--- src/rtl/mealy_ctrl_multi.sv ---
// mealy_ctrl_multi
//   Multi-channel Mealy controller. Each channel runs an IDLE/ARMED/HOLD/LOCK
//   machine whose B1/B2 outputs are combinational in state and I/S. B2 is
//   stretched through HOLD by a per-channel down-counter. A shared saturating
//   counter tallies ARMED->HOLD entries across all channels.
//
// Ports:
//   clk         rising-edge clock
//   reset       asynchronous active-high reset
//   clear       synchronous clear, overrides every transition and the count
//   I, S        per-channel inputs
//   B1, B2      per-channel Mealy outputs (combinational)
//   state_o     channel c state at [2c+1:2c]
//   hold_events saturating count of ARMED->HOLD transitions
module mealy_ctrl_multi #(
    parameter int unsigned CHANNELS    = 4,
    parameter int unsigned HOLD_CYCLES = 5,
    parameter int unsigned HOLD_W      = 4,
    parameter int unsigned CNT_W       = 8
) (
    input  logic                  clk,
    input  logic                  reset,
    input  logic                  clear,
    input  logic [CHANNELS-1:0]   I,
    input  logic [CHANNELS-1:0]   S,
    output logic [CHANNELS-1:0]   B1,
    output logic [CHANNELS-1:0]   B2,
    output logic [2*CHANNELS-1:0] state_o,
    output logic [CNT_W-1:0]      hold_events
);

    typedef enum logic [1:0] {
        StIdle  = 2'b00,
        StArmed = 2'b01,
        StHold  = 2'b10,
        StLock  = 2'b11
    } state_e;

    // Width wide enough for hold_events plus up to CHANNELS entries in one edge.
    localparam int unsigned SumW  = $clog2(CHANNELS + 1);
    localparam int unsigned WideW = CNT_W + SumW + 1;
    localparam logic [CNT_W-1:0] CntMax   = '1;
    localparam logic [HOLD_W-1:0] HoldLoad = HOLD_W'(HOLD_CYCLES - 1);

    state_e              state_q [CHANNELS];
    state_e              state_d [CHANNELS];
    logic [HOLD_W-1:0]   cnt_q   [CHANNELS];
    logic [HOLD_W-1:0]   cnt_d   [CHANNELS];
    logic [CHANNELS-1:0] enter;
    logic [SumW-1:0]     enter_cnt;
    logic [WideW-1:0]    sum_wide;
    logic [CNT_W-1:0]    hold_events_q;
    logic [CNT_W-1:0]    hold_events_d;

    // State register
    always_ff @(posedge clk or posedge reset) begin
        if (reset) begin
            for (int c = 0; c < CHANNELS; c++) begin
                state_q[c] <= StIdle;
                cnt_q[c]   <= '0;
            end
            hold_events_q <= '0;
        end else begin
            for (int c = 0; c < CHANNELS; c++) begin
                state_q[c] <= state_d[c];
                cnt_q[c]   <= cnt_d[c];
            end
            hold_events_q <= hold_events_d;
        end
    end

    // Next-state logic, per channel
    always_comb begin
        enter = '0;
        for (int c = 0; c < CHANNELS; c++) begin
            state_d[c] = state_q[c];
            cnt_d[c]   = cnt_q[c];
            unique case (state_q[c])
                StIdle: begin
                    if (I[c] && !S[c]) state_d[c] = StArmed;
                end
                StArmed: begin
                    if (!I[c]) begin
                        state_d[c] = StIdle;
                    end else if (S[c]) begin
                        state_d[c] = StHold;
                        cnt_d[c]   = HoldLoad;
                        enter[c]   = 1'b1;
                    end
                end
                StHold: begin
                    if (cnt_q[c] != '0) begin
                        cnt_d[c] = cnt_q[c] - HOLD_W'(1);
                    end else begin
                        state_d[c] = S[c] ? StLock : StIdle;
                    end
                end
                StLock: begin
                    if (!I[c] && !S[c]) state_d[c] = StIdle;
                end
                default: state_d[c] = StIdle;
            endcase
            // Clear discards whatever this edge would have done.
            if (clear) begin
                state_d[c] = StIdle;
                cnt_d[c]   = '0;
                enter[c]   = 1'b0;
            end
        end
    end

    // Shared saturating event counter
    always_comb begin
        enter_cnt = '0;
        for (int c = 0; c < CHANNELS; c++) begin
            enter_cnt = enter_cnt + SumW'(enter[c]);
        end
        sum_wide = WideW'(hold_events_q) + WideW'(enter_cnt);
        if (clear) begin
            hold_events_d = '0;
        end else if (sum_wide > WideW'(CntMax)) begin
            hold_events_d = CntMax;
        end else begin
            hold_events_d = sum_wide[CNT_W-1:0];
        end
    end

    // Mealy outputs
    always_comb begin
        B1      = '0;
        B2      = '0;
        state_o = '0;
        for (int c = 0; c < CHANNELS; c++) begin
            state_o[2*c +: 2] = state_q[c];
            unique case (state_q[c])
                StIdle: begin
                    B1[c] = I[c] & ~S[c];
                end
                StArmed: begin
                    B1[c] = I[c];
                    B2[c] = I[c] & S[c];
                end
                StHold: begin
                    B2[c] = 1'b1;
                end
                StLock: begin
                    B1[c] = 1'b0;
                end
                default: begin
                    B1[c] = 1'b0;
                end
            endcase
        end
    end

    assign hold_events = hold_events_q;

endmodule

--- config.mk ---
export PLATFORM = asap7
export DESIGN_NAME = mealy_ctrl_multi
export DESIGN_NICKNAME = d
export VERILOG_FILES = /design/src/rtl/mealy_ctrl_multi.sv
export SDC_FILE = /design/constraint.sdc
export NUM_CORES = 1
export LEC_CHECK = 0
export BUFFER_PORTS_ARGS = -buffer_cell BUFx2_ASAP7_75t_R
export CAP_MARGIN = 20
export CORE_UTILIZATION = 63
export CORNER = WC
export DETAILED_ROUTE_END_ITERATION = 10
export PLACE_DENSITY = 0.88
export SYNTH_ARGS = -nofsm -noshare
export SYNTH_HDL_FRONTEND = slang
export SYNTH_SLANG_ARGS = --single-unit
--- constraint.sdc ---
# times in ps, capacitances in fF
create_clock -name clk -period 1960 [get_ports clk]
set_input_delay 98 -clock clk [delete_from_list [all_inputs] [get_ports clk]]
set_output_delay 98 -clock clk [all_outputs]
set_load 1 [all_outputs]
--- asap7_excerpts/config.mk ---
# Some lines of asap7/config.mk
# The design's config.mk overrides what is set with ?=.
export DONT_USE_CELLS          = *x1p*_ASAP7* *xp*_ASAP7*
export DONT_USE_CELLS          += SDF* ICG*
export MIN_ROUTING_LAYER       ?= M2
export MIN_CLK_ROUTING_LAYER   ?= M4
export MAX_ROUTING_LAYER       ?= M7
--- asap7_excerpts/tech.lef ---
# Some lines of asap7/lef/asap7_tech_1x_201209.lef
LAYER M2
  TYPE ROUTING ;
  DIRECTION HORIZONTAL ;
  WIDTH 0.018 ;
  PITCH 0.045 0.036 ;
END M2
LAYER M3
  TYPE ROUTING ;
  DIRECTION VERTICAL ;
  PITCH 0.036 ;
  WIDTH 0.018 ;
END M3
LAYER M4
  TYPE ROUTING ;
  DIRECTION HORIZONTAL ;
  PITCH 0.048 ;
  WIDTH 0.024 ;
END M4
LAYER M5
  TYPE ROUTING ;
  DIRECTION VERTICAL ;
  PITCH 0.048 ;
  WIDTH 0.024 ;
END M5
LAYER M6
  TYPE ROUTING ;
  DIRECTION HORIZONTAL ;
  PITCH 0.064 ;
  WIDTH 0.032 ;
END M6
LAYER M7
  TYPE ROUTING ;
  DIRECTION VERTICAL ;
  PITCH 0.064 ;
  WIDTH 0.032 ;
  TYPE ROUTING ;
  DIRECTION VERTICAL ;
END M7
# Some lines of asap7/lef/asap7sc7p5t_28_R_1x_220121a.lef
SITE asap7sc7p5t
  CLASS CORE ;
  SIZE 0.054 BY 0.270 ;
END asap7sc7p5t
--- asap7_excerpts/setRC.tcl ---
# Some lines of asap7/setRC.tcl
# kohm/um and fF/um, for estimates until the routed wires are extracted.
set_layer_rc -layer M2 -resistance 4.62311E-02 -capacitance 1.84542E-01
set_layer_rc -layer M3 -resistance 3.63251E-02 -capacitance 1.53955E-01
set_layer_rc -layer M4 -resistance 2.03083E-02 -capacitance 1.89434E-01
set_layer_rc -layer M5 -resistance 1.93005E-02 -capacitance 1.71593E-01
set_layer_rc -layer M6 -resistance 1.18619E-02 -capacitance 1.76146E-01
set_layer_rc -layer M7 -resistance 1.25311E-02 -capacitance 1.47030E-01
set_wire_rc -signal -resistance 3.23151E-02 -capacitance 1.73323E-01
set_wire_rc -clock -resistance 5.13971E-02 -capacitance 1.44549E-01
--- asap7_excerpts/cells.lib ---
/* Excerpt of the cell library that the flow read, with its values unchanged. Cells: for some kinds
   of gate, the type with the most total area after synthesis of run 1. It also covers part of the
   worst setup path after layout of run 1. Delay tables are given for some arcs of that path. Of an
   arc's conditions, only those that set its delay on the path are kept. Units and nominal
   conditions, the same in each file, are given once. Other cells, attributes and tables are
   omitted. */
/* asap7/lib/NLDM/asap7sc7p5t_INVBUF_RVT_SS_nldm_220122.lib.gz */
library (asap7sc7p5t_INVBUF_RVT_SS_nldm_211120) {
  delay_model : table_lookup;
  capacitive_load_unit (1,ff);
  leakage_power_unit : "1pW";
  time_unit : "1ps";
  voltage_unit : "1V";
  nom_temperature : 100;
  nom_voltage : 0.63;
  operating_conditions (PVT_0P63V_100C) {
    process : 1;
    temperature : 100;
    voltage : 0.63;
  }
  cell (INVx1_ASAP7_75t_R) {
    area : 0.04374;
    leakage_power () {
      value : 707.158;
    }
    pin (Y) {
      direction : output;
      function : "!A";
    }
    pin (A) {
      direction : input;
      capacitance : 0.578766;
    }
  }
}
/* asap7/lib/NLDM/asap7sc7p5t_SEQ_RVT_SS_nldm_220123.lib */
library (asap7sc7p5t_SEQ_RVT_SS_nldm_220123) {
  cell (DFFASRHQNx1_ASAP7_75t_R) {
    area : 0.37908;
    leakage_power () {
      value : 4004.39;
    }
    pin (QN) {
      direction : output;
      function : "IQN";
    }
    pin (CLK) {
      direction : input;
      capacitance : 0.433982;
    }
    pin (D) {
      direction : input;
      capacitance : 0.527811;
    }
    pin (RESETN) {
      direction : input;
      capacitance : 0.704025;
    }
    pin (SETN) {
      direction : input;
      capacitance : 1.02641;
    }
    ff (IQN,IQNN) {
      clear : "!SETN";
      clocked_on : "CLK";
      next_state : "!D";
      preset : "!RESETN";
    }
  }
}
/* asap7/lib/NLDM/asap7sc7p5t_SIMPLE_RVT_SS_nldm_211120.lib.gz */
library (asap7sc7p5t_SIMPLE_RVT_SS_nldm_211120) {
  lu_table_template (delay_template_7x7_x1) {
    variable_1 : input_net_transition;
    variable_2 : total_output_net_capacitance;
  }
  cell (FAx1_ASAP7_75t_R) {
    area : 0.20412;
    pin (CON) {
      direction : output;
      function : "(!A * !B) + (!A * !CI) + (!B * !CI)";
    }
    pin (SN) {
      direction : output;
      function : "(A * B * !CI) + (A * !B * CI) + (!A * B * CI) + (!A * !B * !CI)";
      timing () {
        related_pin : "CON";
        timing_sense : negative_unate;
        timing_type : combinational_rise;
        when : "(!A * !B * CI)";
        cell_rise (delay_template_7x7_x1) {
          index_1 ("5, 10, 20, 40, 80, 160, 320");
          index_2 ("0.72, 1.44, 2.88, 5.76, 11.52, 23.04, 46.08");
          values ( \
            "16.7774, 23.7488, 37.4949, 64.8191, 119.368, 228.404, 446.435", \
            "18.358, 25.3699, 39.1815, 66.5513, 121.105, 230.174, 448.224", \
            "21.6445, 28.663, 42.5902, 69.954, 124.548, 233.588, 451.647", \
            "27.8997, 35.5538, 49.4286, 76.8339, 131.51, 240.609, 458.352", \
            "36.1527, 46.5945, 63.2073, 90.8111, 145.559, 254.219, 472.064", \
            "46.6791, 60.9076, 83.5518, 117.726, 173.54, 281.482, 499.62", \
            "60.2855, 79.2648, 109.842, 156.088, 227.068, 337.138, 555.501" \
          );
        }
      }
    }
    pin (A) {
      direction : input;
      capacitance : 1.68142;
    }
    pin (B) {
      direction : input;
      capacitance : 1.83977;
    }
    pin (CI) {
      direction : input;
      capacitance : 1.3961;
    }
  }
  cell (NAND2x1_ASAP7_75t_R) {
    area : 0.08748;
    leakage_power () {
      value : 1019.9;
    }
    pin (Y) {
      direction : output;
      function : "(!A) + (!B)";
      timing () {
        related_pin : "A";
        timing_sense : negative_unate;
        timing_type : combinational;
        cell_rise (delay_template_7x7_x1) {
          index_1 ("5, 10, 20, 40, 80, 160, 320");
          index_2 ("0.72, 1.44, 2.88, 5.76, 11.52, 23.04, 46.08");
          values ( \
            "15.0962, 19.883, 29.2549, 47.7918, 84.6969, 158.391, 305.688", \
            "16.7544, 21.5823, 30.9931, 49.4975, 86.3887, 160.096, 307.408", \
            "20.3222, 25.1208, 34.5319, 53.1347, 90.0094, 163.691, 310.89", \
            "27.0473, 32.5429, 42.1174, 60.3528, 97.3364, 171.251, 318.23", \
            "36.5192, 44.0199, 56.3233, 75.6876, 112.783, 186.234, 333.076", \
            "49.6106, 59.9014, 76.6312, 102.907, 143.096, 216.843, 363.528", \
            "67.8863, 81.7722, 104.887, 140.586, 195.538, 278.349, 425.004" \
          );
        }
      }
    }
    pin (A) {
      direction : input;
      capacitance : 0.924899;
    }
    pin (B) {
      direction : input;
      capacitance : 0.924444;
    }
  }
  cell (OR3x1_ASAP7_75t_R) {
    area : 0.08748;
    pin (Y) {
      direction : output;
      function : "(A) + (B) + (C)";
      timing () {
        related_pin : "B";
        timing_sense : positive_unate;
        timing_type : combinational;
        cell_fall (delay_template_7x7_x1) {
          index_1 ("5, 10, 20, 40, 80, 160, 320");
          index_2 ("0.72, 1.44, 2.88, 5.76, 11.52, 23.04, 46.08");
          values ( \
            "42.4077, 47.9222, 56.9502, 72.4398, 101.04, 156.972, 268.35", \
            "43.5176, 49.032, 58.0555, 73.559, 102.169, 158.074, 269.471", \
            "45.6194, 51.1394, 60.1678, 75.676, 104.29, 160.214, 271.598", \
            "49.9718, 55.5064, 64.4964, 80.0209, 108.62, 164.55, 275.939", \
            "57.4705, 63.2275, 72.5394, 88.192, 116.881, 172.776, 284.184", \
            "68.266, 74.3146, 83.9435, 100.062, 129.31, 185.488, 296.961", \
            "84.5039, 91.0734, 101.278, 117.925, 147.395, 203.894, 316.015" \
          );
        }
      }
    }
    pin (A) {
      direction : input;
      capacitance : 0.549179;
    }
    pin (B) {
      direction : input;
      capacitance : 0.510903;
    }
    pin (C) {
      direction : input;
      capacitance : 0.511424;
    }
  }
}
Cells and area after synthesis of run 1, for the excerpt's cell types
{"lib_cell": "DFFASRHQNx1", "count": 32, "total_area_um2": 12.131}
{"lib_cell": "NAND2x1", "count": 17, "total_area_um2": 1.487}
{"lib_cell": "INVx1", "count": 32, "total_area_um2": 1.400}
{"lib_cell": "OR3x1", "count": 14, "total_area_um2": 1.225}
{"lib_cell": "FAx1", "count": 3, "total_area_um2": 0.612}
{"lib_cell": "types not in the excerpt (33)", "count": 149, "total_area_um2": 15.746}
{"lib_cell": "total", "count": 247, "total_area_um2": 32.601}

Cell delays on the worst setup path of the routed design of run 1
With extracted wires. A load is pins plus wire; the timer also models wire resistance, so a delay can differ from the table's value at that load.
{"block": "layout_launch", "path_kind": "input -> register", "port_arrival_ps": 98.0}
{"lib_cell": "BUFx2", "pins": "A->Y", "edge_in_out": "rise->rise", "wire_delay_in_ps": 0.0, "input_slew_ps": 0.2, "fanout": 26, "output_load_fF": 19.89, "cell_delay_ps": 80.5}
{"lib_cell": "INVx1", "pins": "A->Y", "edge_in_out": "rise->fall", "wire_delay_in_ps": 6.5, "input_slew_ps": 156.9, "fanout": 20, "output_load_fF": 15.86, "cell_delay_ps": 138.3}
{"lib_cell": "NAND2x1", "pins": "A->Y", "edge_in_out": "fall->rise", "wire_delay_in_ps": 1.2, "input_slew_ps": 188.3, "fanout": 1, "output_load_fF": 1.99, "cell_delay_ps": 70.5}
{"lib_cell": "FAx1", "pins": "B->CON", "edge_in_out": "rise->fall", "wire_delay_in_ps": 0.2, "input_slew_ps": 79.1, "fanout": 3, "output_load_fF": 1.66, "cell_delay_ps": 55.1}
{"lib_cell": "FAx1", "pins": "CON->SN", "edge_in_out": "fall->rise", "wire_delay_in_ps": 0.0, "input_slew_ps": 59.9, "fanout": 1, "output_load_fF": 0.76, "cell_delay_ps": 32.5}
{"lib_cell": "INVx1", "pins": "A->Y", "edge_in_out": "rise->fall", "wire_delay_in_ps": 0.1, "input_slew_ps": 64.2, "fanout": 1, "output_load_fF": 1.87, "cell_delay_ps": 31.9}
{"lib_cell": "FAx1", "pins": "B->CON", "edge_in_out": "fall->rise", "wire_delay_in_ps": 0.0, "input_slew_ps": 34.8, "fanout": 3, "output_load_fF": 1.75, "cell_delay_ps": 53.3}
{"lib_cell": "INVx1", "pins": "A->Y", "edge_in_out": "rise->fall", "wire_delay_in_ps": 0.1, "input_slew_ps": 83.6, "fanout": 1, "output_load_fF": 1.50, "cell_delay_ps": 33.2}
{"lib_cell": "FAx1", "pins": "CI->CON", "edge_in_out": "fall->rise", "wire_delay_in_ps": 0.2, "input_slew_ps": 35.4, "fanout": 3, "output_load_fF": 2.12, "cell_delay_ps": 55.0}
{"lib_cell": "INVx1", "pins": "A->Y", "edge_in_out": "rise->fall", "wire_delay_in_ps": 0.1, "input_slew_ps": 95.2, "fanout": 1, "output_load_fF": 0.53, "cell_delay_ps": 23.6}
{"lib_cell": "OR3x1", "pins": "B->Y", "edge_in_out": "fall->fall", "wire_delay_in_ps": 0.0, "input_slew_ps": 25.5, "fanout": 3, "output_load_fF": 2.10, "cell_delay_ps": 56.4}
{"lib_cell": "OA22x2", "pins": "B2->Y", "edge_in_out": "fall->fall", "wire_delay_in_ps": 0.1, "input_slew_ps": 34.4, "fanout": 1, "output_load_fF": 2.17, "cell_delay_ps": 51.2}
{"lib_cell": "NAND3x2", "pins": "C->Y", "edge_in_out": "fall->rise", "wire_delay_in_ps": 0.2, "input_slew_ps": 22.6, "fanout": 1, "output_load_fF": 0.70, "cell_delay_ps": 24.3}
{"block": "layout_path_end", "arrival_time_ps": 812.6, "required_ps": 2004.0, "slack_ps": 1191.4}

==> flow_summary.ini, run 1 <==
[worst_setup_path]
critPathCaptureType = flop
critPathMaxStageDelay_ps = 138
crit_chain = BUFx2 -> INVx1 -> NAND2x1 -> FAx1 -> INVx1 -> FAx1 -> INVx1 -> FAx1 -> INVx1 -> OR3x1 -> OA22x2 -> NAND3x2
critical_path.max_fanout = 26
cpMostUsedCell = INVx1
cp_top_family = buffers and inverters
critPathRequiredTime_ps = 2004
start_kind = input pin
path_buf_inv = 5
slowest_stage = INVx1
critPathKind = in2reg
crit_arrival_ps = 813

[die]
die_x_um = 9.193
dieArea_um2 = 84.51
die_y_um = 9.193
start_util_pct = 65.15
num_io_pins = 35
rows = 26
core_um2 = 50.04

[layout]
drive_gt1_share_pct = 29.70
area_delta_synth_final_pct = 14.62
antennaDiodeCount = 0
nets = 316

[sta]
finalHoldViolations = 0
finalMaxSlewViolations = 0
fin_crit_sh_pct = 39.21
setup_tns_ps = 0
finalSetupViolations = 0
fin_crit_ps = 768.6
holdWs_ps = 66.43
skew_ps = 7.092
relSlewSlack_pct = 21.49
fmax_mhz = 1301
rsz0062_at_grt = false
worst_pin_slew_ps = 251.2

[clocking]
htreeDepth = 2
post-cts-setup-buffers = 0
cts_tree = built
clock_latency_ps = 76
cts_root_buf = BUFx2
clk_pin_slew_worst_paths_ps = 46
numClockSinks = 32
cts_buffers = 5
cts_resized = 0
cts_buffer_depth = 2
cts_hold_buf = 0

[route]
wl_per_cell_um = 1.597
wl_m3_um = 285
remaining_drc_errors = 0
dr.pass1.iters = 2
wl_m2_um = 202
via_count = 2440
drt-total-wl_um = 567
viasPerCell = 6.873
m4WireLength_um = 58
ant_nets = 0
drt_iter0_drc = 46

[synth]
synth_ff_type = DFFASRHQNx1
synth.distinct_cells = 38
ys_ff_latch = 32
syn-cell-area_um2 = 32.60
synth_area_per_cell_um2 = 0.1320
yosysSeqAreaShare_pct = 37.21
yosysWarnings = 1
syn-instance-count = 247
synthArstFlopShare_pct = 100.0

[outcome]
status = complete, no violations

[grt]
grt_max_degree = 33
grt_pass1_wl_um = 958
first_global_vias = 2224
grt_usage_pct = 8.505
grt.overflow.total = 0

[placement]
gp_congestion = 0.5492
dp_hpwl_um = 428.5
port_buffers = 34

[power]
power.total_uw = 26.57
power_density_nw_per_um2 = 711.1
ir_drop_mv = 0.2319
p_leak_uw = 0.4118

[run]
drv_cap = 0

[min_path]
hp-class = in2reg
final cells by class:
class                      count  area, um^2
clock buffer                   8      0.9477
fill                         279       12.67
inverter                      40       1.895
multi-input combinational    157       17.00
sequential                    32       12.13
tap                           52       1.516
tie                           32       1.400
timing repair buffer          34       2.479
through the flow:
stage	setup WS, ps	utilization [%]	cell area (um^2)	std cells
after detailed placement	1110	72.79	36.42	347
after floorplan	1253	-	33.96	278
final	1191	74.68	37.37	355
after CTS	1194	74.68	37.37	355
after global placement	1124	72.79	36.42	347
after global routing	1152	74.68	37.37	355
final timing paths:
kind	cells after the start	slack [ps]	to	from
setup / recovery	12	1191	hold_events[5]	clear
hold / removal	3	66	state_o[1]	I[0]
setup reg to reg	12	1245	hold_events[5]	state_o[0]
hold reg to reg	1	79	cnt_q[11]	cnt_q[11]
max in group asynchronous	2	1839	hold_events[5]	reset
min in group asynchronous	2	69	cnt_q[4]	reset
cells in the mapped netlist (8+ instances only):
master | instances | share of area, %
DFFASRHQNx1 | 32 | 37
INVx1 | 32 | 4.3
NAND2x1 | 17 | 4.6
AO21x1 | 14 | 3.8
OR3x1 | 14 | 3.8
AND4x1 | 13 | 4.1
BUFx2 | 12 | 2.7
AND3x1 | 9 | 2.4
NOR2x1 | 9 | 2.4
OA21x2 | 9 | 2.8
OAI21x1 | 9 | 3.2
AND2x2 | 8 | 2.1
OR4x1 | 8 | 2.5
power by group:
part           switching, uW  internal (uW)  total [uW]  leakage (uW)
Clock                   5.05           6.71        11.8        0.0165
Combinational           2.90           1.98        5.21         0.336
Sequential             0.529           9.00        9.59        0.0591
sequential cells by signal, indices dropped and copies added (netlist names):
| signal | cells |
|---|---|
| hold_events | 8 |
| cnt_q | 16 |
| state_o | 8 |
placed cells by master, fill, tap and decap left out, types with 2 or more instances in the layout:
cell | Yosys | layout
BUFx2 | 12 | 39
DFFASRHQNx1 | 32 | 32
TIEHIx1 | 1 | 32
INVx1 | 32 | 31
NAND2x1 | 17 | 17
OR3x1 | 14 | 14
AO21x1 | 14 | 14
AND4x1 | 13 | 13
OAI21x1 | 9 | 9
OA21x2 | 9 | 9
NOR2x1 | 9 | 9
AND3x1 | 9 | 9
INVx2 | 7 | 8
OR4x1 | 8 | 8
AND2x2 | 8 | 8
OA211x2 | 6 | 6
OR2x2 | 5 | 5
AOI221x1 | 4 | 4
AOI21x1 | 4 | 4
OR5x1 | 4 | 4
XNOR2x2 | 4 | 4
FAx1 | 3 | 3
NOR3x1 | 2 | 2
AND5x1 | 2 | 2
AOI211x1 | 2 | 2
OR5x2 | 2 | 2
BUFx10 | 0 | 2
metal layers:
metal  track usage [%]  part of all wire [%]  vias to the layer above
M1                   -                     -                      927
M2               19.42                    36                     1311
M3               16.85                    50                      178
M4               2.520                    10                       24
M5               2.782                   3.5                        0
M6                   0                     0                        0
M7                   0                     0                        -
worst min-delay path, cell delays in order:
cell and delay (ps):
BUFx2 30, NAND2x1 18, AOI221x1 22
kinds of logic after synthesis:
kind of cell | Yosys count | share of synthesized area, %
xor+xnor | 4 | 1.968
simple gates | 97 | 29.20
fa+ha+maj | 3 | 1.878
flops | 32 | 37.21
other cells | 1 | 0.1342
compound gates | 53 | 19.10
buf+inv | 57 | 10.51
No activity file was read; power rests on OpenSTA's default activity.
==> run 2: changes to the inputs <==
--- a/config.mk
+++ b/config.mk
@@ -5,12 +5,13 @@
 export SDC_FILE = /design/constraint.sdc
 export NUM_CORES = 1
 export LEC_CHECK = 0
+export ABC_AREA = 1
 export BUFFER_PORTS_ARGS = -buffer_cell BUFx2_ASAP7_75t_R
 export CAP_MARGIN = 20
-export CORE_UTILIZATION = 63
+export CORE_UTILIZATION = 59
 export CORNER = WC
 export DETAILED_ROUTE_END_ITERATION = 10
-export PLACE_DENSITY = 0.88
+export PLACE_DENSITY = 0.82
 export SYNTH_ARGS = -nofsm -noshare
 export SYNTH_HDL_FRONTEND = slang
 export SYNTH_SLANG_ARGS = --single-unit
==> constraint.sdc (replaced) <==
# times in ps, capacitances in fF
create_clock -name clk -period 730 [get_ports clk]
set_input_delay 36.5 -clock clk [delete_from_list [all_inputs] [get_ports clk]]
set_output_delay 36.5 -clock clk [all_outputs]
set_load 1 [all_outputs]
==> run 2 against run 1 <==
Die area rose by 20%. Combinational power rose to 23 times the previous value. First-iteration DRC count rose by 20%. Non-clock buffer count rose by 6. Worst setup slack got worse by 1100 ps. Register-to-register slack got worse by 1200 ps. Utilization fell by 4.5 points.
==> flow_summary.ini, run 2 <==
[worst_setup_path]
path_buf_inv = 4
crit_chain = INVx3 -> AND3x2 -> INVx1 -> OR3x1 -> FAx1 -> INVx1 -> FAx1 -> INVx1 -> FAx1 -> AND4x1 -> NAND2x1 -> AOI21x1
critPathKind = reg2reg
start_kind = flop
slowest_stage = DFFASRHQNx1
cp_top_family = simple AND/OR/NAND/NOR gates
critPathCaptureType = flop
crit_arrival_ps = 729
critPathMaxStageDelay_ps = 119
critPathRequiredTime_ps = 774
critical_path.max_fanout = 6

[synth]
synth.distinct_cells = 31
syn-instance-count = 311
yosysWarnings = 1
yosys.area.top_type = DFFASRHQNx1
synthTopCellsByCount = 50 x INVx1, 40 x OAI21x1, 36 x NAND2x1
synthTopCellsByArea = DFFASRHQNx1 32%, OAI21x1 12%, AOI21x1 9.7%
yosysSeqAreaShare_pct = 31.61
synth_area_per_cell_um2 = 0.1234
synthArstFlopShare_pct = 100.0
synth_ff_type = DFFASRHQNx1
synth_top_area_share_pct = 31.61
syn-cell-area_um2 = 38.38
synth_most_common_cell = INVx1
ys_ff_latch = 32

[power]
p_clk_share_pct = 11.9
power.total_uw = 206.8
power_switching_uw = 103.7
intPower_uw = 102.6
p_leak_uw = 0.4594
sw_frac_of_total_pct = 50.15
ir_drop_mv = 1.272
power_density_nw_per_um2 = 4708
comb_power_share_pct = 58.5
power_frac_seq_pct = 29.6

[die]
core_um2 = 62.58
num_io_pins = 35
die_x_um = 10.06
die_y_um = 10.06
dieArea_um2 = 101.3
rows = 29
start_util_pct = 61.32

[sta]
setup_tns_ps = 0
fin_ws_ps = 44.66
finalHoldViolations = 0
holdWs_ps = 3.376
fmax_mhz = 1459
rsz0062_at_grt = false
fin_crit_ps = 685.3
finalSetupViolations = 0
relSlewSlack_pct = 32.19
worst_pin_slew_ps = 217.0
finalMaxSlewViolations = 0
skew_ps = 8.880
fin_crit_sh_pct = 93.88

[route]
remaining_drc_errors = 0
ant_nets = 0
viasPerCell = 6.167
dr.pass1.iters = 3
drt-total-wl_um = 618
via_count = 2689
drt_iter0_drc = 55
wl_per_cell_um = 1.417

[grt]
grt.overflow.total = 0
grt_usage_pct = 8.221
grt_max_degree = 33
grt_pass1_wl_um = 1105
first_global_vias = 2558

[clocking]
numClockSinks = 32
htreeDepth = 2
cts_buffer_depth = 2
clk_pin_slew_worst_paths_ps = 52
cts_tree = built
cts_buffers = 5
clock_latency_ps = 77
cts_root_buf = BUFx2

[layout]
largest-register = cnt_q
largest_reg_flops = 16
final_common_cell = INVx1
area_delta_synth_final_pct = 14.47
drive_gt1_share_pct = 24.07
layout_common_cells = 49 x INVx1, 46 x BUFx2, 40 x OAI21x1
antennaDiodeCount = 0
nets = 391

[outcome]
status = complete, no violations

[placement]
dp_hpwl_um = 496
dp_slack_ps = 39.86
port_buffers = 34
gp_congestion = 0.5674

[min_path]
hp-class = in2async

[run]
drv_cap = 0
-- run 2: cell types whose count changed in the layout (fill, tap and decap cells not counted), sizes merged, moves of 9 or more --
cell   before  now
NAND2      17   36
AND4       13    2
OAI21       9   40
INV        40   62
NOR2        9   34
OR3        15    5
OR4         9    0
AOI21       4   32
-- run 2: final timing paths --
| kind | startpoint | to | slack, ps | depth (start not counted) |
|---|---|---|---|---|
| max | state_o[4] | hold_events[2] | 45 | 12 |
| min | reset | cnt_q[8] | 3 | 2 |
| max reg2reg | state_o[4] | hold_events[2] | 45 | 12 |
| min reg2reg | cnt_q[14] | cnt_q[14] | 81 | 1 |
| max in group asynchronous | reset | cnt_q[15] | 669 | 2 |
| min in group clk | S[1] | state_o[2] | 23 | 4 |
-- run 2: kinds of logic (layout without fill, tap and decap cells) --
group	after synthesis	count (layout)	synth area share, %
AO/OA/AOI/OAI	97	97	28.46
XOR/XNOR	3	3	1.254
adder cells (fa/ha/maj)	3	3	1.596
buffers and inverters	73	109	10.83
flip-flops	32	32	31.61
other	1	32	0.1140
AND/OR/NAND/NOR	102	102	26.14
-- run 2: worst reg2reg max path, stage delays in order (launching register included) --
cell and delay (ps):
DFFASRHQNx1 119, INVx3 35, AND3x2 59, INVx1 24, OR3x1 52, FAx1 56
INVx1 31, FAx1 56, INVx1 34, FAx1 48, AND4x1 74, NAND2x1 41
AOI21x1 24
-- run 2: power by group through the flow --
stage / combinational, uW / sequential, uW / clock (uW)
global placement: 118 / 62.2 / 0
global route: 128 / 62.4 / 26.8
finish: 121 / 61.2 / 24.5
floorplan: 109 / 57.1 / 0
CTS: 120 / 61.5 / 25.2
detailed placement: 120 / 62.4 / 0
-- run 2: per-stage QoR --
step / cells / area (um^2) / utilization [%]
after floorplan: 342 / 39.73 / -
after global placement: 426 / 43.08 / 68.85
after detailed placement: 426 / 43.08 / 68.85
after CTS: 434 / 43.78 / 69.97
after global routing: 436 / 43.93 / 70.20
final: 436 / 43.93 / 70.20
-- run 2: cell type report --
| class | instances | area, um^2 |
|---|---|---|
| multi-input combinational | 205 | 22.05 |
| tie | 32 | 1.400 |
| tap | 58 | 1.691 |
| fill | 357 | 18.65 |
| clock inverter | 1 | 0.08748 |
| clock buffer | 7 | 0.6124 |
| timing repair buffer | 40 | 2.916 |
| sequential | 32 | 12.13 |
| inverter | 61 | 3.047 |
-- run 2: layer usage --
layer | wire length (um) | track usage, %
M7 | 0 | 0
M6 | 0 | 0
M5 | 20 | 2.282
M4 | 47 | 2.190
M3 | 321 | 16.79
M2 | 228 | 18.70
-- run 2: repair_timing --
item,4_1_cts,5_1_grt
resized for setup,0,0
endpoints found under the setup margin,0,5
setup buffers,0,1
hold buffers,0,1
hold endpoints to repair,0,1
==> run 3: changes to the inputs <==
--- a/config.mk
+++ b/config.mk
@@ -10,6 +10,7 @@
 export CAP_MARGIN = 20
 export CORE_UTILIZATION = 59
 export CORNER = WC
+export CTS_BUF_LIST = BUFx16f_ASAP7_75t_R
 export DETAILED_ROUTE_END_ITERATION = 10
 export PLACE_DENSITY = 0.82
 export SYNTH_ARGS = -nofsm -noshare
==> run 3 against run 2 <==
Worst setup slack improved by 9.3 ps. Clock skew fell by 6.3 ps. Utilization rose by 1.6 points. Clock-buffer cell count fell by 2. Sequential share of layout area fell by 0.63 points. Critical path depth did not move. Cell count fell by 0.23%. Power rose by 15%. Largest cell class unchanged. Critical path type unchanged.
==> flow_summary.ini, run 3 (synthesized netlist as in run 2, its figures left out) <==
[sta]
worst_pin_slew_ps = 220.5
rsz0062_at_grt = false
fin_crit_ps = 676.0
fin_ws_ps = 54.00
fmax_mhz = 1479
finalHoldViolations = 0
setup_tns_ps = 0
finalMaxSlewViolations = 0
fin_crit_sh_pct = 92.60
skew_ps = 2.627
holdWs_ps = 38.63
finalSetupViolations = 0
relSlewSlack_pct = 31.11

[grt]
grt_max_degree = 33
m2_usage_pct = 18.33
m4_usage_pct = 2.311
grt_pass1_wl_um = 1106
grtUsagem3_pct = 17.14
first_global_vias = 2570
grt.overflow.total = 0
busiest_layer = M2
grt_usage_pct = 8.229

[clocking]
clock_latency_ps = 54
numClockSinks = 32
cts_buffer_depth = 2
cts_resized = 0
post-cts-setup-buffers = 0
clk_pin_slew_worst_paths_ps = 14
htreeDepth = 2
cts_tree = built
cts_root_buf = BUFx16f
cts_hold_buf = 0
cts_buffers = 5

[layout]
nets = 390
largest_reg_flops = 16
largest-register = cnt_q
multi_input_area_um2 = 22.05
register_area_um2 = 12.13
fin_area_um2 = 44.95
layout_common_cells = 50 x INVx1, 40 x OAI21x1, 39 x BUFx2
drive_gt1_share_pct = 23.61
final_common_cell = INVx1
fill_cells = 344
area_delta_synth_final_pct = 17.13
antennaDiodeCount = 0

[worst_setup_path]
reg2reg_to = hold_events[0]
critPathKind = reg2reg
crit_arrival_ps = 695
slowest_stage = DFFASRHQNx1
start_kind = flop
critical_path.max_fanout = 6
critPathMaxStageDelay_ps = 107
crit_chain = INVx3 -> AND3x2 -> INVx1 -> OR3x1 -> FAx1 -> INVx1 -> FAx1 -> INVx1 -> FAx1 -> AND4x1 -> NAND2x1 -> AOI21x1
critPathRequiredTime_ps = 749
cp-startpoint = state_o[4]
rrSetupSlack_ps = 54
worst_r2r_startpoint = state_o[4]
rr_worst_depth = 12
critPathCaptureType = flop

[route]
ant_nets = 0
viasPerCell = 6.138
wl_m2_um = 228
via_count = 2670
wl_per_cell_um = 1.434
wl_m3_um = 330
m4WireLength_um = 46
drt_iter0_drc = 43
dr.pass1.iters = 3
remaining_drc_errors = 0
drt-total-wl_um = 624

[placement]
gp_congestion = 0.5674
dp_slack_ps = 39.86
dp_hpwl_um = 496
placed_cell_area_um2 = 43.08
port_buffers = 34

[die]
die_x_um = 10.06
num_io_pins = 35
core_um2 = 62.58
dieArea_um2 = 101.3
start_util_pct = 61.32
rows = 29
die_y_um = 10.06

[power]
ir_drop_mv = 1.823
power.total_uw = 238.6
p_leak_uw = 0.4859
power_density_nw_per_um2 = 5308

[outcome]
status = complete, no violations

[min_path]
hp-class = in2async

[run]
drv_cap = 0
==> run 3: final cells by class <==
| cell class | count | share of cell area [%] |
|---|---|---|
| Tap cell | 58 | 3.763 |
| Sequential cell | 32 | 26.99 |
| Inverter | 61 | 6.779 |
| Tie cell | 32 | 3.114 |
| Clock inverter | 3 | 0.4217 |
| Multi-Input combinational cell | 205 | 49.04 |
| Timing Repair Buffer | 39 | 6.325 |
| Clock buffer | 5 | 3.568 |
==> run 3: per-stage QoR <==
stage / util, % / std cells
after floorplan: - / 342
after global placement: 68.85 / 426
after detailed placement: 68.85 / 426
after CTS: 71.71 / 434
after global routing: 71.83 / 435
final: 71.83 / 435
==> run 3: worst max path at each step <==
stage                      to  slack [ps]  cells past startpoint
6_report       hold_events[0]          54                     12
5_1_grt        hold_events[1]          16                     12
2_1_floorplan  hold_events[0]          77                     12
3_3_place_gp   hold_events[0]          56                     12
4_1_cts        hold_events[2]          38                     12
3_5_place_dp   hold_events[2]          40                     12
==> run 3: where the power goes <==
part           internal, uW  switching (uW)  leakage (uW)
Sequential             44.9            16.8        0.0617
Clock                  37.9            17.7        0.0378
Combinational          47.5            73.2         0.386
==> run 3: critical path, delay by kind of cell (launching register included) <==
family | cells | cell delay [ps]
simple gates | 4 | 225
fa+ha+maj | 3 | 159
buf+inv | 4 | 123
compound gates | 1 | 24
flops | 1 | 107
==> run 3: routing by layer <==
| metal | vias to the layer above | share of wire, % |
|---|---|---|
| M1 | 1079 | - |
| M4 | 25 | 7.4 |
| M7 | - | 0 |
| M6 | 0 | 0 |
| M3 | 102 | 53 |
| M2 | 1464 | 37 |
| M5 | 0 | 3.2 |
